This design was run with modified .lib files in place of the original ASAP7 PDK's. Gate delays, capacitances and power were changed (see the excerpt below), so these are not the results of the original ASAP7. The PDK's .lef, .gds and wire RC files are unchanged.

===== src/rtl/regfile_wb_ctrl.sv =====
// regfile_wb_ctrl: writeback arbiter and busy scoreboard for the 32x32 register file.
// Two writeback requesters (A = ALU, B = LSU) share one registered write port.
// Decode is stalled on RAW/WAW hazards against pending destination registers.
module regfile_wb_ctrl (
  input  logic        clk,
  input  logic        rst_n,
  input  logic        issue_valid_i,
  input  logic [4:0]  issue_rs1_i,
  input  logic [4:0]  issue_rs2_i,
  input  logic [4:0]  issue_rd_i,
  input  logic        issue_rd_wr_i,
  output logic        issue_stall_o,
  input  logic        a_valid_i,
  input  logic [4:0]  a_rd_i,
  input  logic [31:0] a_data_i,
  output logic        a_ready_o,
  input  logic        b_valid_i,
  input  logic [4:0]  b_rd_i,
  input  logic [31:0] b_data_i,
  output logic        b_ready_o,
  output logic [4:0]  wr_port_o,
  output logic [31:0] wr_data_o,
  output logic        ctrl_reg_wr_en_o,
  output logic [31:0] busy_o,
  output logic        err_o
);

  // Round-robin preference: which requester wins when both are valid.
  typedef enum logic {
    PREF_A = 1'b0,
    PREF_B = 1'b1
  } pref_e;

  pref_e       r_pref;
  pref_e       w_pref_nxt;

  logic [31:0] r_busy;
  logic [31:0] w_busy_nxt;
  logic        r_err;
  logic [4:0]  r_wr_port;
  logic [31:0] r_wr_data;
  logic        r_wr_en;

  logic        w_rs1_hot;
  logic        w_rs2_hot;
  logic        w_rd_hot;
  logic        w_stall;
  logic        w_issue_accept;
  logic        w_issue_set;

  logic        w_gnt_a;
  logic        w_gnt_b;
  logic        w_gnt;
  logic [4:0]  w_gnt_rd;
  logic [31:0] w_gnt_data;
  logic        w_gnt_nonzero;
  logic        w_gnt_err;

  // Hazard detection: a register is hot when non-zero and pending a write.
  always_comb begin
    w_rs1_hot      = (issue_rs1_i != '0) & r_busy[issue_rs1_i];
    w_rs2_hot      = (issue_rs2_i != '0) & r_busy[issue_rs2_i];
    w_rd_hot       = (issue_rd_i  != '0) & r_busy[issue_rd_i];
    w_stall        = issue_valid_i & (w_rs1_hot | w_rs2_hot | (issue_rd_wr_i & w_rd_hot));
    w_issue_accept = issue_valid_i & ~w_stall;
    w_issue_set    = w_issue_accept & issue_rd_wr_i & (issue_rd_i != '0);
  end

  // Writeback arbitration: single requester always wins, ties go to the preferred side.
  always_comb begin
    w_gnt_a    = 1'b0;
    w_gnt_b    = 1'b0;
    w_pref_nxt = r_pref;
    if (a_valid_i && b_valid_i) begin
      if (r_pref == PREF_A) begin
        w_gnt_a = 1'b1;
      end else begin
        w_gnt_b = 1'b1;
      end
    end else if (a_valid_i) begin
      w_gnt_a = 1'b1;
    end else if (b_valid_i) begin
      w_gnt_b = 1'b1;
    end
    // The side just served loses the next tie; no grant leaves preference unchanged.
    if (w_gnt_a) begin
      w_pref_nxt = PREF_B;
    end else if (w_gnt_b) begin
      w_pref_nxt = PREF_A;
    end
  end

  // Granted payload selection and writeback-to-idle-register error detection.
  always_comb begin
    w_gnt         = w_gnt_a | w_gnt_b;
    w_gnt_rd      = w_gnt_b ? b_rd_i   : a_rd_i;
    w_gnt_data    = w_gnt_b ? b_data_i : a_data_i;
    w_gnt_nonzero = (w_gnt_rd != '0);
    w_gnt_err     = w_gnt & w_gnt_nonzero & ~r_busy[w_gnt_rd];
  end

  // Scoreboard next state: retire the committing write, then mark the new issue (set wins).
  always_comb begin
    w_busy_nxt = r_busy;
    if (r_wr_en) begin
      w_busy_nxt[r_wr_port] = 1'b0;
    end
    if (w_issue_set) begin
      w_busy_nxt[issue_rd_i] = 1'b1;
    end
  end

  // State registers: scoreboard, error flag, arbiter preference and registered write port.
  always_ff @(posedge clk) begin
    if (!rst_n) begin
      r_busy    <= '0;
      r_err     <= 1'b0;
      r_pref    <= PREF_A;
      r_wr_port <= '0;
      r_wr_data <= '0;
      r_wr_en   <= 1'b0;
    end else begin
      r_busy <= w_busy_nxt;
      r_pref <= w_pref_nxt;
      if (w_gnt_err) begin
        r_err <= 1'b1;
      end
      // An rd=0 writeback is handshaken but never reaches the register file.
      if (w_gnt) begin
        r_wr_port <= w_gnt_rd;
        r_wr_data <= w_gnt_data;
        r_wr_en   <= w_gnt_nonzero;
      end else begin
        r_wr_en   <= 1'b0;
      end
    end
  end

  assign issue_stall_o    = w_stall;
  assign a_ready_o        = w_gnt_a;
  assign b_ready_o        = w_gnt_b;
  assign wr_port_o        = r_wr_port;
  assign wr_data_o        = r_wr_data;
  assign ctrl_reg_wr_en_o = r_wr_en;
  assign busy_o           = r_busy;
  assign err_o            = r_err;

endmodule

===== config.mk =====
export PLATFORM = asap7
export DESIGN_NAME = regfile_wb_ctrl
export DESIGN_NICKNAME = d
export VERILOG_FILES = /design/src/rtl/regfile_wb_ctrl.sv
export SDC_FILE = /design/constraint.sdc
export NUM_CORES = 1
export LEC_CHECK = 0
export BUFFER_PORTS_ARGS = -buffer_cell BUFx2_ASAP7_75t_R
export CORE_MARGIN = 1.5
export CORE_UTILIZATION = 58
export CORNER = TC
export CTS_CLUSTER_SIZE = 8
export DETAILED_ROUTE_END_ITERATION = 16
export PLACE_DENSITY_LB_ADDON = 0.08
export SETUP_SLACK_MARGIN = 10.0
export SLEW_MARGIN = 0
export SYNTH_ARGS = -nofsm -noshare
export SYNTH_HDL_FRONTEND = slang
export SYNTH_SLANG_ARGS = --single-unit
export TC_NLDM_LIB_FILES = /design/modified/asap7sc7p5t_AO_RVT_TT_nldm_211120.lib /design/modified/asap7sc7p5t_INVBUF_RVT_TT_nldm_220122.lib /design/modified/asap7sc7p5t_OA_RVT_TT_nldm_211120.lib /design/modified/asap7sc7p5t_SIMPLE_RVT_TT_nldm_211120.lib /design/modified/asap7sc7p5t_SEQ_RVT_TT_nldm_220123.lib

===== constraint.sdc =====
# times in ps, capacitances in fF
create_clock -name clk -period 815 [get_ports clk]
set_input_delay 81.5 -clock clk [delete_from_list [all_inputs] [get_ports clk]]
set_output_delay 81.5 -clock clk [all_outputs]
set_load 3 [all_outputs]

===== asap7_excerpts/config.mk =====
# Some lines of asap7/config.mk
# The design's config.mk overrides what is set with ?=.
export DONT_USE_CELLS          = *x1p*_ASAP7* *xp*_ASAP7*
export DONT_USE_CELLS          += SDF* ICG*
export PLACE_DENSITY ?= 0.60
export MIN_ROUTING_LAYER       ?= M2
export MIN_CLK_ROUTING_LAYER   ?= M4
export MAX_ROUTING_LAYER       ?= M7

===== asap7_excerpts/tech.lef =====
# Some lines of asap7/lef/asap7_tech_1x_201209.lef
LAYER M2
  TYPE ROUTING ;
  DIRECTION HORIZONTAL ;
  WIDTH 0.018 ;
  PITCH 0.045 0.036 ;
END M2
LAYER M3
  TYPE ROUTING ;
  DIRECTION VERTICAL ;
  PITCH 0.036 ;
  WIDTH 0.018 ;
END M3
LAYER M4
  TYPE ROUTING ;
  DIRECTION HORIZONTAL ;
  PITCH 0.048 ;
  WIDTH 0.024 ;
END M4
LAYER M5
  TYPE ROUTING ;
  DIRECTION VERTICAL ;
  PITCH 0.048 ;
  WIDTH 0.024 ;
END M5
LAYER M6
  TYPE ROUTING ;
  DIRECTION HORIZONTAL ;
  PITCH 0.064 ;
  WIDTH 0.032 ;
END M6
LAYER M7
  TYPE ROUTING ;
  DIRECTION VERTICAL ;
  PITCH 0.064 ;
  WIDTH 0.032 ;
  TYPE ROUTING ;
  DIRECTION VERTICAL ;
END M7
# Some lines of asap7/lef/asap7sc7p5t_28_R_1x_220121a.lef
SITE asap7sc7p5t
  CLASS CORE ;
  SIZE 0.054 BY 0.270 ;
END asap7sc7p5t

===== asap7_excerpts/setRC.tcl =====
# Some lines of asap7/setRC.tcl
# Resistance in kohm and capacitance in fF, per um of wire. Final timing uses extracted values instead.
set_layer_rc -layer M2 -resistance 4.62311E-02 -capacitance 1.84542E-01
set_layer_rc -layer M3 -resistance 3.63251E-02 -capacitance 1.53955E-01
set_layer_rc -layer M4 -resistance 2.03083E-02 -capacitance 1.89434E-01
set_layer_rc -layer M5 -resistance 1.93005E-02 -capacitance 1.71593E-01
set_layer_rc -layer M6 -resistance 1.18619E-02 -capacitance 1.76146E-01
set_layer_rc -layer M7 -resistance 1.25311E-02 -capacitance 1.47030E-01
set_wire_rc -signal -resistance 3.23151E-02 -capacitance 1.73323E-01
set_wire_rc -clock -resistance 5.13971E-02 -capacitance 1.44549E-01

===== asap7_excerpts/modified/cells.lib =====
/* Modified .lib (not the original ASAP7 values) */
/* Excerpt of the modified library that the flow read. It holds, for a selection of cell families,
   the type with the most total area after synthesis of the first run. Some cells of the worst setup
   path after layout of the first run are included. Delay tables are given for some arcs of that
   path, cut to the rows and columns near its slews and loads. Further tables are examples, with
   their first few index points only. All files have the units and conditions of the first.
   Everything else is left out. */
/* /design/modified/asap7sc7p5t_AO_RVT_TT_nldm_211120.lib (modified) */
library (asap7sc7p5t_AO_RVT_TT_nldm_211120) {
  delay_model : table_lookup;
  capacitive_load_unit (1,ff);
  leakage_power_unit : "1pW";
  time_unit : "1ps";
  voltage_unit : "1V";
  nom_voltage : 0.7;
  lu_table_template (delay_template_7x7_x1) {
    variable_1 : input_net_transition;
    variable_2 : total_output_net_capacitance;
  }
  power_lut_template (power_template_7x7_x1) {
    variable_1 : input_transition_time;
    variable_2 : total_output_net_capacitance;
  }
  cell (AO21x1_ASAP7_75t_R) {
    area : 0.08748;
    leakage_power () {
      value : 163.8;
    }
    pin (Y) {
      direction : output;
      function : "(A1 * A2) + (B)";
      max_capacitance : 46.08;
      internal_power () {
        related_pin : "B";
        when : "(!A1 * !A2)";
        rise_power (power_template_7x7_x1) {
          index_1 ("5, 10");
          index_2 ("0.72, 1.44");
          values ( \
            "0.116233, 0.120895", \
            "0.111449, 0.115848" \
          );
        }
      }
    }
    pin (A1) {
      direction : input;
      capacitance : 0.67279;
      rise_capacitance : 0.67279;
      fall_capacitance : 0.66245;
    }
    pin (A2) {
      direction : input;
      capacitance : 0.689724;
      rise_capacitance : 0.689724;
      fall_capacitance : 0.689228;
    }
    pin (B) {
      direction : input;
      capacitance : 0.690592;
      rise_capacitance : 0.683057;
      fall_capacitance : 0.690592;
    }
  }
  cell (AOI21x1_ASAP7_75t_R) {
    area : 0.11664;
    pin (Y) {
      direction : output;
      function : "(!A1 * !B) + (!A2 * !B)";
      max_capacitance : 23.04;
      timing () {
        related_pin : "A2";
        timing_sense : negative_unate;
        timing_type : combinational;
        cell_fall (delay_template_7x7_x1) {
          index_1 ("160, 320");
          index_2 ("0.72, 1.44");
          values ( \
            "22.1297, 27.247", \
            "27.7983, 34.7135" \
          );
        }
      }
    }
    pin (A1) {
      direction : input;
      capacitance : 1.34615;
      rise_capacitance : 1.32958;
      fall_capacitance : 1.34615;
    }
    pin (A2) {
      direction : input;
      capacitance : 1.16558;
      rise_capacitance : 1.16558;
      fall_capacitance : 1.16458;
    }
    pin (B) {
      direction : input;
      capacitance : 1.37259;
      rise_capacitance : 1.37259;
      fall_capacitance : 1.3702;
    }
  }
}
/* /design/modified/asap7sc7p5t_INVBUF_RVT_TT_nldm_220122.lib (modified) */
library (asap7sc7p5t_INVBUF_RVT_TT_nldm_211120) {
  lu_table_template (delay_template_7x7_x1) {
    variable_1 : input_net_transition;
    variable_2 : total_output_net_capacitance;
  }
  cell (BUFx2_ASAP7_75t_R) {
    area : 0.0729;
    leakage_power () {
      value : 188.268;
    }
    pin (Y) {
      direction : output;
      function : "A";
      max_capacitance : 92.16;
      timing () {
        related_pin : "A";
        timing_sense : positive_unate;
        timing_type : combinational;
        cell_fall (delay_template_7x7_x1) {
          index_1 ("20, 40");
          index_2 ("1.44, 2.88, 5.76, 11.52");
          values ( \
            "19.5441, 21.9917, 26.2527, 34.2729", \
            "24.8225, 27.4057, 31.7387, 39.7072" \
          );
        }
      }
    }
    pin (A) {
      direction : input;
      capacitance : 0.747991;
      rise_capacitance : 0.747991;
      fall_capacitance : 0.747922;
    }
  }
  cell (INVx1_ASAP7_75t_R) {
    area : 0.04374;
    leakage_power () {
      value : 47.5777;
    }
    pin (Y) {
      direction : output;
      function : "!A";
      max_capacitance : 46.08;
      timing () {
        related_pin : "A";
        timing_sense : negative_unate;
        timing_type : combinational;
        cell_fall (delay_template_7x7_x1) {
          index_1 ("40, 80");
          index_2 ("1.44, 2.88");
          values ( \
            "14.971, 20.6499", \
            "19.923, 27.8851" \
          );
        }
      }
    }
    pin (A) {
      direction : input;
      capacitance : 0.905095;
      rise_capacitance : 0.905095;
      fall_capacitance : 0.904685;
    }
  }
}
/* /design/modified/asap7sc7p5t_OA_RVT_TT_nldm_211120.lib (modified) */
library (asap7sc7p5t_OA_RVT_TT_nldm_211120) {
  lu_table_template (delay_template_7x7_x1) {
    variable_1 : input_net_transition;
    variable_2 : total_output_net_capacitance;
  }
  power_lut_template (power_template_7x7_x1) {
    variable_1 : input_transition_time;
    variable_2 : total_output_net_capacitance;
  }
  cell (OA211x2_ASAP7_75t_R) {
    area : 0.11664;
    leakage_power () {
      value : 160.03;
    }
    pin (Y) {
      direction : output;
      function : "(A1 * B * C) + (A2 * B * C)";
      max_capacitance : 92.16;
      timing () {
        related_pin : "A1";
        timing_sense : positive_unate;
        timing_type : combinational;
        cell_rise (delay_template_7x7_x1) {
          index_1 ("5, 10, 20");
          index_2 ("1.44, 2.88");
          values ( \
            "17.7135, 20.5325", \
            "18.6622, 21.4847", \
            "20.7462, 23.5585" \
          );
        }
      }
      internal_power () {
        related_pin : "C";
        when : "(!A1 * A2 * B)";
        rise_power (power_template_7x7_x1) {
          index_1 ("5, 10, 20");
          index_2 ("1.44, 2.88");
          values ( \
            "0.200696, 0.207288", \
            "0.198594, 0.205335", \
            "0.197097, 0.203321" \
          );
        }
      }
    }
    pin (A1) {
      direction : input;
      capacitance : 0.7419;
      rise_capacitance : 0.734347;
      fall_capacitance : 0.7419;
    }
    pin (A2) {
      direction : input;
      capacitance : 0.7857;
      rise_capacitance : 0.78531;
      fall_capacitance : 0.7857;
    }
    pin (B) {
      direction : input;
      capacitance : 0.598594;
      rise_capacitance : 0.598594;
      fall_capacitance : 0.589074;
    }
    pin (C) {
      direction : input;
      capacitance : 0.61477;
      rise_capacitance : 0.61477;
      fall_capacitance : 0.601701;
    }
  }
}
/* /design/modified/asap7sc7p5t_SIMPLE_RVT_TT_nldm_211120.lib (modified) */
library (asap7sc7p5t_SIMPLE_RVT_TT_nldm_211120) {
  lu_table_template (delay_template_7x7_x1) {
    variable_1 : input_net_transition;
    variable_2 : total_output_net_capacitance;
  }
  cell (AND3x1_ASAP7_75t_R) {
    area : 0.08748;
    leakage_power () {
      value : 103.783;
    }
    pin (Y) {
      direction : output;
      function : "(A * B * C)";
      max_capacitance : 46.08;
    }
    pin (A) {
      direction : input;
      capacitance : 0.772579;
      rise_capacitance : 0.771724;
      fall_capacitance : 0.772579;
    }
    pin (B) {
      direction : input;
      capacitance : 0.72445;
      rise_capacitance : 0.72445;
      fall_capacitance : 0.708842;
    }
    pin (C) {
      direction : input;
      capacitance : 0.7235;
      rise_capacitance : 0.7235;
      fall_capacitance : 0.706453;
    }
  }
  cell (AND4x1_ASAP7_75t_R) {
    area : 0.10206;
    pin (Y) {
      direction : output;
      function : "(A * B * C * D)";
      max_capacitance : 46.08;
      timing () {
        related_pin : "B";
        timing_sense : positive_unate;
        timing_type : combinational;
        cell_fall (delay_template_7x7_x1) {
          index_1 ("5, 10, 20");
          index_2 ("0.72, 1.44, 2.88");
          values ( \
            "10.7586, 12.7097, 16.276", \
            "12.125, 14.087, 17.6621", \
            "14.6266, 16.5895, 20.155" \
          );
        }
      }
    }
    pin (A) {
      direction : input;
      capacitance : 0.778952;
      rise_capacitance : 0.777437;
      fall_capacitance : 0.778952;
    }
    pin (B) {
      direction : input;
      capacitance : 0.723803;
      rise_capacitance : 0.723803;
      fall_capacitance : 0.708931;
    }
    pin (C) {
      direction : input;
      capacitance : 0.719588;
      rise_capacitance : 0.719588;
      fall_capacitance : 0.702278;
    }
    pin (D) {
      direction : input;
      capacitance : 0.74379;
      rise_capacitance : 0.74379;
      fall_capacitance : 0.726791;
    }
  }
  cell (NAND2x1_ASAP7_75t_R) {
    area : 0.08748;
    leakage_power () {
      value : 84.849;
    }
    pin (Y) {
      direction : output;
      function : "(!A) + (!B)";
      max_capacitance : 46.08;
      timing () {
        related_pin : "A";
        timing_sense : negative_unate;
        timing_type : combinational;
        cell_rise (delay_template_7x7_x1) {
          index_1 ("5, 10");
          index_2 ("0.72, 1.44");
          values ( \
            "7.57528, 9.73915", \
            "8.82752, 11.0624" \
          );
        }
      }
    }
    pin (A) {
      direction : input;
      capacitance : 1.40606;
      rise_capacitance : 1.40606;
      fall_capacitance : 1.35464;
    }
    pin (B) {
      direction : input;
      capacitance : 1.40627;
      rise_capacitance : 1.40416;
      fall_capacitance : 1.40627;
    }
  }
  cell (NOR2x1_ASAP7_75t_R) {
    area : 0.08748;
    leakage_power () {
      value : 96.8341;
    }
    pin (Y) {
      direction : output;
      function : "(!A * !B)";
      max_capacitance : 46.08;
      timing () {
        related_pin : "A";
        timing_sense : negative_unate;
        timing_type : combinational;
        cell_rise (delay_template_7x7_x1) {
          index_1 ("5, 10, 20");
          index_2 ("0.72, 1.44");
          values ( \
            "9.11622, 11.872", \
            "10.5931, 13.3707", \
            "12.938, 16.0287" \
          );
        }
      }
    }
    pin (A) {
      direction : input;
      capacitance : 1.07146;
      rise_capacitance : 1.03121;
      fall_capacitance : 1.07146;
    }
    pin (B) {
      direction : input;
      capacitance : 1.08838;
      rise_capacitance : 1.08838;
      fall_capacitance : 1.08574;
    }
  }
  cell (OR3x1_ASAP7_75t_R) {
    area : 0.08748;
    leakage_power () {
      value : 163.986;
    }
    pin (Y) {
      direction : output;
      function : "(A) + (B) + (C)";
      max_capacitance : 46.08;
    }
    pin (A) {
      direction : input;
      capacitance : 0.632915;
      rise_capacitance : 0.632915;
      fall_capacitance : 0.630671;
    }
    pin (B) {
      direction : input;
      capacitance : 0.591776;
      rise_capacitance : 0.579665;
      fall_capacitance : 0.591776;
    }
    pin (C) {
      direction : input;
      capacitance : 0.592082;
      rise_capacitance : 0.578841;
      fall_capacitance : 0.592082;
    }
  }
  cell (OR4x1_ASAP7_75t_R) {
    area : 0.10206;
    pin (Y) {
      direction : output;
      function : "(A) + (B) + (C) + (D)";
      max_capacitance : 46.08;
      timing () {
        related_pin : "C";
        timing_sense : positive_unate;
        timing_type : combinational;
        cell_fall (delay_template_7x7_x1) {
          index_1 ("5, 10, 20, 40");
          index_2 ("0.72, 1.44, 2.88");
          values ( \
            "30.2174, 33.6311, 39.1886", \
            "31.0986, 34.518, 40.0677", \
            "32.7967, 36.2289, 41.7635", \
            "36.0377, 39.4588, 44.9845" \
          );
        }
      }
    }
    pin (A) {
      direction : input;
      capacitance : 0.637907;
      rise_capacitance : 0.637907;
      fall_capacitance : 0.633973;
    }
    pin (B) {
      direction : input;
      capacitance : 0.590485;
      rise_capacitance : 0.578949;
      fall_capacitance : 0.590485;
    }
    pin (C) {
      direction : input;
      capacitance : 0.586121;
      rise_capacitance : 0.574621;
      fall_capacitance : 0.586121;
    }
    pin (D) {
      direction : input;
      capacitance : 0.606938;
      rise_capacitance : 0.593627;
      fall_capacitance : 0.606938;
    }
  }
}
/* /design/modified/asap7sc7p5t_SEQ_RVT_TT_nldm_220123.lib (modified) */
library (asap7sc7p5t_SEQ_RVT_TT_nldm_220123) {
  lu_table_template (delay_template_7x7) {
    variable_1 : input_net_transition;
    variable_2 : total_output_net_capacitance;
  }
  power_lut_template (passive_power_template_7x1) {
    variable_1 : input_transition_time;
  }
  cell (DFFHQNx1_ASAP7_75t_R) {
    area : 0.2916;
    leakage_power () {
      value : 296.361;
    }
    pin (QN) {
      direction : output;
      function : "IQN";
      max_capacitance : 46.08;
      timing () {
        related_pin : "CLK";
        timing_sense : non_unate;
        timing_type : rising_edge;
        cell_rise (delay_template_7x7) {
          index_1 ("20, 40");
          index_2 ("2.88, 5.76, 11.52, 23.04");
          values ( \
            "60.1585, 72.534, 94.514, 136.97", \
            "65.1886, 77.56, 99.5528, 141.994" \
          );
        }
      }
    }
    pin (CLK) {
      direction : input;
      capacitance : 0.688367;
      rise_capacitance : 0.687977;
      fall_capacitance : 0.688367;
      internal_power () {
        when : "(!D * !QN)";
        fall_power (passive_power_template_7x1) {
          index_1 ("5, 10, 20");
          values ( \
            "0.889447, 0.884128, 0.874984" \
          );
        }
      }
    }
    pin (D) {
      direction : input;
      capacitance : 0.810292;
      rise_capacitance : 0.810292;
      fall_capacitance : 0.805774;
    }
    ff (IQN,IQNN) {
      clocked_on : "CLK";
      next_state : "!D";
    }
  }
}

(results with the modified .lib)
Word-level counts from Yosys, hierarchy flattened
Index checks and enable logic that the tools add are counted.
{"block": "op_classes", "muxes": 25, "magnitude_cmp": 7, "reduce_logical": 9, "n_bitwise": 18}
{"op": "two-way mux 32 bit", "n": 3}
{"op": "AND 32 bit", "n": 1}
{"op": "inverter 32 bit", "n": 1}
{"op": "OR 32 bit", "n": 1}
{"op": "less-than comparator 5 x 6 -> 1 bit (second input constant)", "n": 5}
{"op": "binary-select mux 1 bit (select 5 bit)", "n": 4}
{"op": "nonzero test 5 bit", "n": 4}
{"op": "two-way mux 1 bit", "n": 15}
{"op": "AND 1 bit", "n": 10}
{"op": "demux 1 bit (select 5 bit)", "n": 2}
{"op": ">= comparator 5 x 1 -> 1 bit (second input constant)", "n": 2}
{"op": "two-way mux 5 bit", "n": 1}
{"op": "logical AND 1 bit", "n": 3}
{"op": "OR 1 bit", "n": 3}
{"op": "inverter 1 bit", "n": 2}
{"op": "AND reduction 2 bit", "n": 1}
{"op": "nonzero test 2 bit", "n": 1}
{"block": "totals", "wordCells": 65, "regBits": 72, "output_inout_bits": 74, "in_bits": 95}

Longest topological paths before layout
Gate-level depths: netlist of the first run.
{"block": "logic_depth", "word_depth": 11, "mapped_depth": 11, "ltp_nobuf": 8}

Worst setup path after synthesis of the first run
OpenSTA, ideal clock, no wires.
{"block": "synth_timing", "path_kind": "input port to output port", "from": "in issue_rs2_i[2]", "to": "out issue_stall_o", "n_path_buf": 3, "arrival_ps": 325.9, "setup_slack_ps": 407.6, "path_stages": 9, "required_ps": 733.5, "cell_sequence": "BUFx6f BUFx12f AO21x1 AO222x2 OR4x1 AND4x1 AOI211x1 BUFx2 AOI21x1"}
{"block": "synth_between", "elab_chain_cells": 6, "elab_cells_between_ends": 7, "cone_classes": "2 x mux; 4 x bitwise; 1 x reduce/logical"}
{"item": "start, declared", "line_no": "9", "rtl": "input logic [4:0] issue_rs2_i,"}
{"item": "binary-select mux 1 bit (select 5 bit)", "line_no": "62", "rtl": "w_rs2_hot = (issue_rs2_i != '0) & r_busy[issue_rs2_i];"}
{"item": "two-way mux 1 bit (not written as such)", "line_no": "62"}
{"item": "AND 1 bit (*)", "line_no": "62"}
{"item": "OR 1 bit (*) (2 in series)", "line_no": "64", "rtl": "w_stall = issue_valid_i & (w_rs1_hot | w_rs2_hot | (issue_rd_wr_i & w_rd_hot));"}
{"item": "AND 1 bit (*)", "line_no": "64"}
{"item": "end, declared", "line_no": "12", "rtl": "output logic issue_stall_o,"}
Mark *: on every way between the ends. The rest lies on a longest branch, timed or not. The select of a mux whose other input is x is not followed.

Worst setup path after layout of the first run
{"block": "layout_timing", "from": "reg r_busy[21] (netlist: busy_o[21])", "to": "out issue_stall_o"}
{"block": "layout_between", "elab_chain_cells": 6, "elab_cells_between_ends": 13, "cone_classes": "6 x mux; 7 x bitwise"}
{"item": "start, declared", "line_no": "37", "rtl": "logic [31:0] r_busy;"}
{"item": "start signal, assigned", "line_no": "123", "rtl": "r_busy <= w_busy_nxt;"}
{"item": "binary-select mux 1 bit (select 5 bit) (on tied branches)", "line_no": "61, 62, 63"}
{"item": "two-way mux 1 bit (on tied branches)", "line_no": "61, 62, 63"}
{"item": "AND 1 bit (on tied branches)", "line_no": "61, 62, 63"}
{"item": "OR 1 bit or AND 1 bit (tied branches)", "line_no": "64"}
{"item": "OR 1 bit (*)", "line_no": "64"}
{"item": "AND 1 bit (*)", "line_no": "64"}
Marks and branches as above.

The excerpt's cells in the synthesized netlist of the first run
{"cell_type": "DFFHQNx1", "n": 72, "total_area_um2": 20.995}
{"cell_type": "OA211x2", "n": 78, "total_area_um2": 9.098}
{"cell_type": "AO21x1", "n": 74, "total_area_um2": 6.474}
{"cell_type": "NAND2x1", "n": 74, "total_area_um2": 6.474}
{"cell_type": "AND3x1", "n": 70, "total_area_um2": 6.124}
{"cell_type": "INVx1", "n": 95, "total_area_um2": 4.155}
{"cell_type": "BUFx2", "n": 46, "total_area_um2": 3.353}
{"cell_type": "NOR2x1", "n": 27, "total_area_um2": 2.362}
{"cell_type": "AND4x1", "n": 22, "total_area_um2": 2.245}
{"cell_type": "OR3x1", "n": 21, "total_area_um2": 1.837}
{"cell_type": "AOI21x1", "n": 11, "total_area_um2": 1.283}
{"cell_type": "OR4x1", "n": 7, "total_area_um2": 0.714}
{"cell_type": "types not in the excerpt (17)", "n": 98, "total_area_um2": 11.387}
{"cell_type": "total", "n": 695, "total_area_um2": 76.501}

Cell delays on the worst setup path of the routed design of the first run
Extracted parasitics: loads include the wires, and delays are computed at the effective capacitance, not at the whole load.
{"block": "layout_launch", "path_kind": "flip-flop to output port", "launch_clk_at_ps": 56.2}
{"cell_type": "DFFHQNx1", "arc": "CLK -> QN", "edge_in_out": "rise -> rise", "input_wire_delay_ps": 0.0, "in_slew_ps": 23.9, "fanout": 5, "load_fF": 7.91, "arc_delay_ps": 81.3, "t_out_ps": 137.5}
{"cell_type": "INVx1", "arc": "A -> Y", "edge_in_out": "rise -> fall", "input_wire_delay_ps": 0.8, "in_slew_ps": 76.2, "fanout": 2, "load_fF": 1.78, "arc_delay_ps": 21.2, "t_out_ps": 159.5}
{"cell_type": "AO21x1", "arc": "A1 -> Y", "edge_in_out": "fall -> fall", "input_wire_delay_ps": 0.1, "in_slew_ps": 24.8, "fanout": 1, "load_fF": 0.80, "arc_delay_ps": 25.5, "t_out_ps": 185.1}
{"cell_type": "AO222x2", "arc": "C2 -> Y", "edge_in_out": "fall -> fall", "input_wire_delay_ps": 0.1, "in_slew_ps": 11.4, "fanout": 1, "load_fF": 0.89, "arc_delay_ps": 39.7, "t_out_ps": 225.0}
{"cell_type": "OR4x1", "arc": "C -> Y", "edge_in_out": "fall -> fall", "input_wire_delay_ps": 0.1, "in_slew_ps": 13.2, "fanout": 1, "load_fF": 0.96, "arc_delay_ps": 32.7, "t_out_ps": 257.8}
{"cell_type": "AND4x1", "arc": "B -> Y", "edge_in_out": "fall -> fall", "input_wire_delay_ps": 0.1, "in_slew_ps": 13.1, "fanout": 1, "load_fF": 1.27, "arc_delay_ps": 14.3, "t_out_ps": 272.2}
{"cell_type": "AOI211x1", "arc": "C -> Y", "edge_in_out": "fall -> rise", "input_wire_delay_ps": 0.1, "in_slew_ps": 9.0, "fanout": 18, "load_fF": 17.23, "arc_delay_ps": 103.8, "t_out_ps": 376.1}
{"cell_type": "AOI21x1", "arc": "A2 -> Y", "edge_in_out": "rise -> fall", "input_wire_delay_ps": 6.3, "in_slew_ps": 235.3, "fanout": 1, "load_fF": 0.80, "arc_delay_ps": 25.5, "t_out_ps": 407.9}
{"cell_type": "BUFx2", "arc": "A -> Y", "edge_in_out": "fall -> fall", "input_wire_delay_ps": 0.1, "in_slew_ps": 36.0, "fanout": 1, "load_fF": 3.20, "arc_delay_ps": 26.6, "t_out_ps": 434.6}
{"block": "layout_capture", "arrival_ps": 435.0, "required_ps": 733.5, "setup_slack_ps": 298.5}

(results with the modified .lib)
==> results of run 1 <==
-- power by group --
group	switching [mW]	leakage, nW	internal [mW]
clock	0.0472	2.05	0.0320
sequential	0.00655	20.8	0.171
combinational	0.0487	70.9	0.0437
total	0.103	93.7	0.246
-- path summary, 6_finish.rpt --
kind / depth (start not counted) / slack, ps / end / from
worst min register to register: 1 / 66 / r_pref / r_pref
worst max-delay path: 8 / 299 / issue_stall_o / busy_o[21]
worst max register to register: 8 / 311 / err_o / r_pref
worst min-delay path: 2 / 55 / ctrl_reg_wr_en_o / a_valid_i
-- worst max-delay path: stages (launching register included) --
cell,delay (ps)
DFFHQNx1,81
INVx1,21
AO21x1,26
AO222x2,40
OR4x1,33
AND4x1,14
AOI211x1,104
AOI21x1,25
BUFx2,27
-- cells by family (layout without fill, tap and decap cells) --
family / Yosys count / in the layout
buf+inv: 152 / 281
flops: 72 / 72
compound gates: 236 / 236
simple gates: 235 / 235
-- metrics by stage --
step / util / power, mW / std cells / hold slack [ps] / setup slack, ps
after floorplan: - / 0.257 / 695 / 64.3 / 408
after global placement: 0.668 / 0.275 / 892 / 65.1 / 295
after detailed placement: 0.668 / 0.275 / 892 / 66.8 / 284
after CTS: 0.679 / 0.349 / 908 / 53.7 / 306
after global routing: 0.679 / 0.356 / 908 / 52.6 / 286
final: 0.679 / 0.349 / 908 / 54.7 / 299
-- flip-flops by register name, indices dropped and copies added (netlist names) --
signal and cells:
ctrl_reg_wr_en_o 1, err_o 1, wr_port_o 5, busy_o 32, r_pref 1, wr_data_o 32
-- cell type report --
type                            instances  area, µm²  share of cell area
Multi-Input combinational cell        471       46.6               0.529
Sequential cell                        72       21.0               0.238
Timing Repair Buffer                  170       12.5               0.142
Inverter                               95       4.16              0.0472
Tap cell                               84       2.45              0.0278
Clock buffer                           12       1.18              0.0134
Clock inverter                          4      0.233             0.00265
-- per-layer routing --
metal,vias to the layer above,track usage,wire [µm]
M5,0,0.0425,113
M2,3551,0.234,674
M6,0,0,0
M1,2707,-,-
M7,-,0,0
M3,617,0.240,1010
M4,113,0.0595,307
-- placed cells by master (no fill, tap or decap), types with 2 or more instances in the layout --
master	synthesis	routed
AND2x2	7	7
AND3x1	70	70
AND4x1	22	22
AND5x1	2	2
AO21x1	74	74
AO221x1	11	11
AO222x2	2	2
AO22x1	4	4
AO32x1	3	3
AO32x2	3	3
AOI211x1	2	2
AOI21x1	11	11
BUFx2	46	170
BUFx4	0	9
DFFHQNx1	72	72
INVx1	95	95
INVx2	0	4
NAND2x1	74	74
NOR2x1	27	27
OA211x2	78	78
OA21x2	47	47
OR2x2	2	2
OR3x1	21	21
OR4x1	7	7
OR5x1	2	2
==> flow_metrics.tcl, run 1 <==
set metrics [dict create \
    die_h_um 14.5 \
    synth_common_cells "95 x INVx1, 78 x OA211x2, 74 x AO21x1, 74 x NAND2x1, 72 x DFFHQNx1" \
    rsz0062_at_grt "false" \
    synth-xor-area-share 0 \
    async_flop_share 0 \
    synth-seq-area-share 0.274 \
    start_kind "flip-flop" \
    grt.overflow.total 0 \
    ctsResizeCount 0 \
    grt_usage 0.118 \
    clock_path_buffers 2 \
    routed_wl_um 2110 \
    cts_buffers 9 \
    n_antenna_cell 0 \
    fin_setup_tns_ps 0 \
    ys_warn_count 1 \
    place_area_um2 86.7 \
    cts.clk_slew.worst_paths_ps 24 \
    final_design_area_no_fill_um2 88.1 \
    slew_headroom 0.202 \
    ctsHoldBuffers 0 \
    grt_pass1_vias 6402 \
    post_synth.cell_area_avg_um2 0.110 \
    worstSetupEndpointType "primary output" \
    ys_top_cells_by_area "DFFHQNx1 27%, OA211x2 12%, AO21x1 8.5%" \
    post-dp-hpwl_um 1650 \
    hold_viol 0 \
    dieArea_um2 210 \
    start_util 0.589 \
    gp_congestion 0.593 \
    final_antenna_net_count 0 \
    max_freq_mhz 1940 \
    synth_compound_area_frac 0.333 \
    synth_seq_cells 72 \
    clock_sinks 72 \
    synth-simple-area-share 0.277 \
    vias 6988 \
    ios 169 \
    max_cap_viol_count 0 \
    peakVddDrop_mv 1.41 \
    yosys.area.top_type "DFFHQNx1" \
    post-cts-setup-buffers 0 \
    crit_path_max_fanout 18 \
    coreArea_um2 130 \
    clk_latency_ps 56 \
    status "finished, final reports clean" \
    num_rows 42 \
    die_w_um 14.5 \
    grt_pass1_wl_um 3220 \
    yosysMostFrequentCell "INVx1" \
    syn_inst 695 \
    synth_area_um2 76.5 \
    drc_errors 0 \
    tightest_slew_ps 255 \
    crit_arrival_ps 435 \
    synth_nets 790 \
    synthFlopType "DFFHQNx1" \
    crit_type "reg2out" \
    drt_iter0_markers 226 \
    cts-htree-levels 3 \
    drive_above_1_share 0.396 \
    cts_tree "built" \
    clk_root_buffer_cell "BUFx4" \
    wl_per_cell_um 2.32 \
    synth.top_cell.area_share 0.274 \
    hold_class "in2reg" \
    grt_start_max_net_pins 75 \
    firstDrtPassIters 6 \
    leakage_nw 93.7 \
    final.fill_count 767 \
    synth_comb_area_leader "compound AO/OA/AOI/OAI gates" \
    required_ps 734 \
    min_period_ps 516 \
    fin_nets 914 \
    power_density_nw_per_um2 3960 \
    port_buffers 168 \
    vias_per_cell 7.70 \
    area_growth_pct 15.2 \
    synth_fa_ha_area_frac 0 \
    yosysUniqueCellTypes 29 \
    report.final.slew_viol_count 0 \
    setup_viol 0 \
    fin_crit_sh 0.634 \
    skew_ps 4.60 \
]
Note: power is estimated with default switching activity, not from simulation.
==> inputs of run 2 (changes only) <==
ABC_AREA = 1   (was not set)
CORE_UTILIZATION = 55   (was 58)
clock period = 540 ps   (was 815 ps; I/O delays follow)
(results with the modified .lib)
==> run 2 against run 1 <==
  * Register-to-register slack got worse by 140 ps
  * Global-route usage increased by 0.061 points
  * Sequential power rose by 48%
  * Non-clock buffer count rose by 2
  * Final cell count increased by 8.0%
  * Synthesized area grew 8.8%
  * Setup slack worse by 170 ps
  * Hold slack got worse by 34 ps
  * Sequential cell count stayed put
  * Critical endpoint unchanged
  * Largest cell class unchanged
  * Largest power group unchanged
==> flow_metrics.tcl, run 2 <==
set metrics [dict create \
    crit_path_max_fanout 30 \
    ios 169 \
    fin_nets 981 \
    die_w_um 15.3 \
    dr_wl_m3_um 1090 \
    post_synth.cell_area_avg_um2 0.109 \
    synthFlopType "DFFHQNx1" \
    vias_per_cell 7.49 \
    grt_pass1_vias 6797 \
    power_density_nw_per_um2 5860 \
    drc_errors 0 \
    peakVddDrop_mv 1.89 \
    combPwrFrac 0.287 \
    routed_wl_um 2340 \
    final_cell_mix "173 x OA21x2, 168 x BUFx2, 95 x INVx1" \
    final_design_area_no_fill_um2 94.7 \
    layout_commonest_cell "OA21x2" \
    fin_setup_tns_ps 0 \
    path_buf_inv 2 \
    hold_class "in2reg" \
    ys_warn_count 1 \
    yosysMostFrequentCell "OA21x2" \
    setup_viol 0 \
    grt_usage 0.119 \
    dieArea_um2 234 \
    utilization 0.636 \
    grt_start_max_net_pins 54 \
    post-cts-setup-buffers 0 \
    synth_fa_ha_area_frac 0 \
    synth-simple-area-share 0.286 \
    critPathTopFamily "simple AND/OR/NAND/NOR gates" \
    p_clk_frac 0.240 \
    crit_top_cell "NAND2x1" \
    hold_viol 0 \
    fin_crit_sh 0.769 \
    fin_cells 981 \
    place_area_um2 93.1 \
    cts.clk_slew.worst_paths_ps 25 \
    skew_ps 5.51 \
    syn_inst 760 \
    synth_nets 855 \
    m2Wirelength_um 784 \
    post-dp-hpwl_um 1780 \
    clk_latency_ps 58 \
    slew_headroom 0.350 \
    internal-power_mw 0.373 \
    area_growth_pct 13.8 \
    yosysUniqueCellTypes 30 \
    max_cap_viol_count 0 \
    wl_per_cell_um 2.38 \
    ys_top_cells_by_area "DFFHQNx1 25%, OA21x2 21%, AND3x1 7.4%" \
    synth_seq_cells 72 \
    max_freq_mhz 2410 \
    crit_type "in2out" \
    gp_congestion 0.644 \
    start_kind "input port" \
    drt_iter0_markers 256 \
    yosys.area.top_type "DFFHQNx1" \
    clock_path_buffers 2 \
    drive_above_1_share 0.468 \
    worst_hold_slack_ps 20.5 \
    tightest_slew_ps 208 \
    min_period_ps 415 \
    num_rows 45 \
    die_h_um 15.3 \
    synth_area_um2 83.2 \
    synth_common_cells "173 x OA21x2, 95 x INVx1, 72 x DFFHQNx1, 70 x AND3x1, 62 x NAND2x1" \
    clock_sinks 72 \
    p_sw_mw 0.181 \
    leakage_nw 100 \
    clk_root_buffer_cell "BUFx4" \
    ctsHoldBuffers 0 \
    cp_slowest_cell "NOR2x2" \
    path_cells "BUFx2 -> NOR2x2 -> NAND2x1 -> NAND2x1 -> OAI21x1 -> AND2x2 -> NAND2x1 -> OA21x2 -> NOR2x2 -> AOI21x1 -> BUFx2" \
    vias 7348 \
    final_antenna_net_count 0 \
    grt_pass1_wl_um 3480 \
    crit_path_max_incr_delay_ps 70 \
    synth-xor-area-share 0 \
    crit_arrival_ps 361 \
    ctsResizeCount 0 \
    synth-seq-area-share 0.252 \
    synth_comb_area_leader "compound AO/OA/AOI/OAI gates" \
    wl_m4_um 314 \
    cts_buffers 9 \
    pwr-share-seq 0.473 \
    report.final.slew_viol_count 0 \
    synth.top_cell.area_share 0.252 \
    start_util 0.559 \
    n_antenna_cell 0 \
    cts-htree-levels 3 \
    grt.overflow.total 0 \
    worstSetupEndpointType "primary output" \
    rsz0062_at_grt "false" \
    cts_tree "built" \
    async_flop_share 0 \
    dpl.cell_count 965 \
    synth_compound_area_frac 0.343 \
    port_buffers 168 \
    status "finished, final reports clean" \
    p_sw_frac 0.327 \
    highest-signal-layer "M5" \
    coreArea_um2 149 \
    required_ps 486 \
    firstDrtPassIters 4 \
]
-- run 2: cell types whose count changed in the layout (fill, tap and decap cells not counted), sizes merged, moves of 8 or more --
cell   previous run  this run
NOR2             27        42
OAI21             0        44
AO221            11         0
OA21             47       173
AND4             22        31
INV              99       107
AO21             74        28
OR2               2        15
OR3              21        10
OA211            78         7
NAND2            74        64
AND2              7        21
AOI21            11         1
-- run 2: per-layer routing --
metal	global-route usage	vias up
M1	-	2836
M5	0.0498	0
M6	0	0
M2	0.243	3805
M4	0.0537	130
M7	0	-
M3	0.234	577
-- run 2: power groups by stage --
stage,clock [mW],combinational (mW),sequential [mW]
after global routing,0.139,0.164,0.263
final,0.133,0.159,0.262
after floorplan,0,0.132,0.272
after global placement,0,0.157,0.273
after CTS,0.134,0.159,0.262
after detailed placement,0,0.158,0.273
-- run 2: path summary, 6_finish.rpt --
kind | startpoint | end | slack (ps) | cells past startpoint
setup / recovery | issue_rd_i[0] | issue_stall_o | 125 | 11
hold / removal | a_valid_i | r_pref | 21 | 2
setup reg to reg | r_pref | err_o | 170 | 10
hold reg to reg | err_o | err_o | 58 | 3
-- run 2: layout make-up --
type	count	area, µm²
clock buffers	10	1.04
clock inverters	6	0.525
fillers	859	54.3
inverters	101	4.55
multi-input cells	530	52.3
flip-flops and latches	72	21.0
well taps	90	2.62
repair buffers	172	12.6
-- run 2: through the flow --
step,power [mW],setup WS (ps)
floorplan,0.405,251
global placement,0.430,132
detailed placement,0.431,127
CTS,0.555,131
global route,0.566,120
finish,0.555,125
-- run 2: cell families after synthesis --
family / Yosys count
AO/OA/AOI/OAI: 272
AND/OR/NAND/NOR: 258
buffers and inverters: 158
flip-flops: 72
==> inputs of run 3 (changes only) <==
clock period = 410 ps   (was 540 ps; I/O delays follow)
(results with the modified .lib)
==> run 3 against run 2 <==
  * Count of clock-buffer cells in the layout decreased by 1
  * Sequential power rose by 32%
  * Sequential share of layout area fell by 0.20 points
  * Critical path type is now reg2out
  * Via count up 1.4%
  * Global-route usage rose by 0.073 points
  * Register-to-register slack got worse by 84 ps
  * Non-clock buffer count rose by 7
  * Largest cell class unchanged
  * Hold slack worse by 13 ps
  * Largest power group unchanged
  * Die area unchanged
  * Utilization rose by 0.57 points
  * First-iteration DRC count down 12%
==> flow_metrics.tcl, run 3 (same netlist as run 2, synthesis figures left out) <==
set metrics [dict create \
    final_antenna_net_count 0 \
    worstSetupEndpointType "primary output" \
    leakage_nw 101 \
    gp_congestion 0.644 \
    grt.overflow.total 0 \
    routed_wl_um 2330 \
    dieArea_um2 234 \
    firstDrtPassIters 4 \
    cts_buffers 9 \
    crit_path_max_fanout 18 \
    peakVddDrop_mv 2.51 \
    setup_viol 0 \
    clock_sinks 72 \
    start_util 0.559 \
    ios 169 \
    drive_above_1_share 0.472 \
    m2Wirelength_um 791 \
    post-place-ws_ps 64.2 \
    die_h_um 15.3 \
    n_antenna_cell 0 \
    coreArea_um2 149 \
    grt_start_max_net_pins 38 \
    ctsHoldBuffers 0 \
    fin_nets 988 \
    wl_per_cell_um 2.36 \
    crit_arrival_ps 335 \
    crit_type "reg2out" \
    final.fill_count 904 \
    grt_pass1_vias 6887 \
    num_rows 45 \
    grt_pass1_wl_um 3510 \
    report.final.slew_viol_count 0 \
    clk_root_buffer_cell "BUFx4" \
    tightest_slew_ps 146 \
    clk_latency_ps 58 \
    crit_path_max_incr_delay_ps 71 \
    final_cell_mix "173 x OA21x2, 168 x BUFx2, 95 x INVx1" \
    ctsResizeCount 0 \
    path_buf_inv 2 \
    cts.clk_slew.worst_paths_ps 25 \
    layout_setup_ws_ps 33.6 \
    grt_usage 0.119 \
    crit_top_cell "OAI21x1" \
    drt_iter0_markers 225 \
    area_growth_pct 14.8 \
    start_kind "flip-flop" \
    fin_crit_sh 0.918 \
    min_period_ps 376 \
    cp_slowest_cell "DFFHQNx1" \
    required_ps 369 \
    clock_path_buffers 2 \
    post-dp-hpwl_um 1800 \
    fin_setup_tns_ps 0 \
    max_freq_mhz 2660 \
    power_density_nw_per_um2 7610 \
    vias_per_cell 7.54 \
    hold_class "in2reg" \
    cts-htree-levels 3 \
    dr_wl_m3_um 1060 \
    critPathTopFamily "compound AO/OA/AOI/OAI gates" \
    cts_tree "built" \
    path_cells "INVx1 -> OAI21x1 -> NOR2x1 -> OAI21x1 -> NOR2x1 -> OAI21x1 -> OAI21x1 -> NOR2x2 -> AOI21x1 -> BUFx2" \
    max_cap_viol_count 0 \
    post-cts-setup-buffers 0 \
    hold_viol 0 \
    port_buffers 168 \
    vias 7454 \
    slew_headroom 0.545 \
    layout_commonest_cell "OA21x2" \
    skew_ps 5.02 \
    reg2reg_slack_ps 85 \
    drc_errors 0 \
    die_w_um 15.3 \
    wl_m4_um 334 \
    rsz0062_at_grt "false" \
    status "finished, final reports clean" \
]
-- run 3: cell count changes in the layout (fill, tap and decap cells not counted), sizes merged --
cell | before | now
BUF | 182 | 188
CKINVDC | 0 | 1
-- run 3: area by class of cell --
type                    instances  area [µm²]  share of cell area
clock buffers                   9       0.919             0.00962
clock inverters                 7       0.758             0.00794
inverters                     101        4.55              0.0476
multi-input cells             530        52.3               0.548
flip-flops and latches         72        21.0               0.220
well taps                      90        2.62              0.0275
repair buffers                179        13.3               0.140
-- run 3: power by group --
group / switching, mW / internal [mW] / total, mW
clock: 0.111 / 0.0582 / 0.169
sequential: 0.00643 / 0.339 / 0.346
combinational: 0.121 / 0.0908 / 0.212
-- run 3: layer usage --
layer  vias up  share of wire  track usage
M1        2850              -            -
M2        3858           0.34        0.246
M3         627           0.45        0.233
M4         119           0.14       0.0569
M5           0          0.063       0.0488
M6           0              0            0
M7           -              0            0
-- run 3: final timing paths --
| check | start | endpoint | cells after the start |
|---|---|---|---|
| worst max-delay path | busy_o[28] | issue_stall_o | 10 |
| worst min-delay path | a_valid_i | r_pref | 2 |
| worst max register to register | busy_o[28] | busy_o[1] | 11 |
| worst min register to register | err_o | err_o | 3 |
-- run 3: stage by stage --
step	hold slack, ps	cells	util	instance area, µm²	total power [mW]
after global routing	5.34	988	0.641	95.5	0.742
after CTS	7.46	988	0.641	95.5	0.726
after detailed placement	58.6	972	0.630	93.8	0.570
after floorplan	51.8	760	-	83.2	0.533
after global placement	58.1	972	0.630	93.8	0.568
final	7.83	988	0.641	95.5	0.727
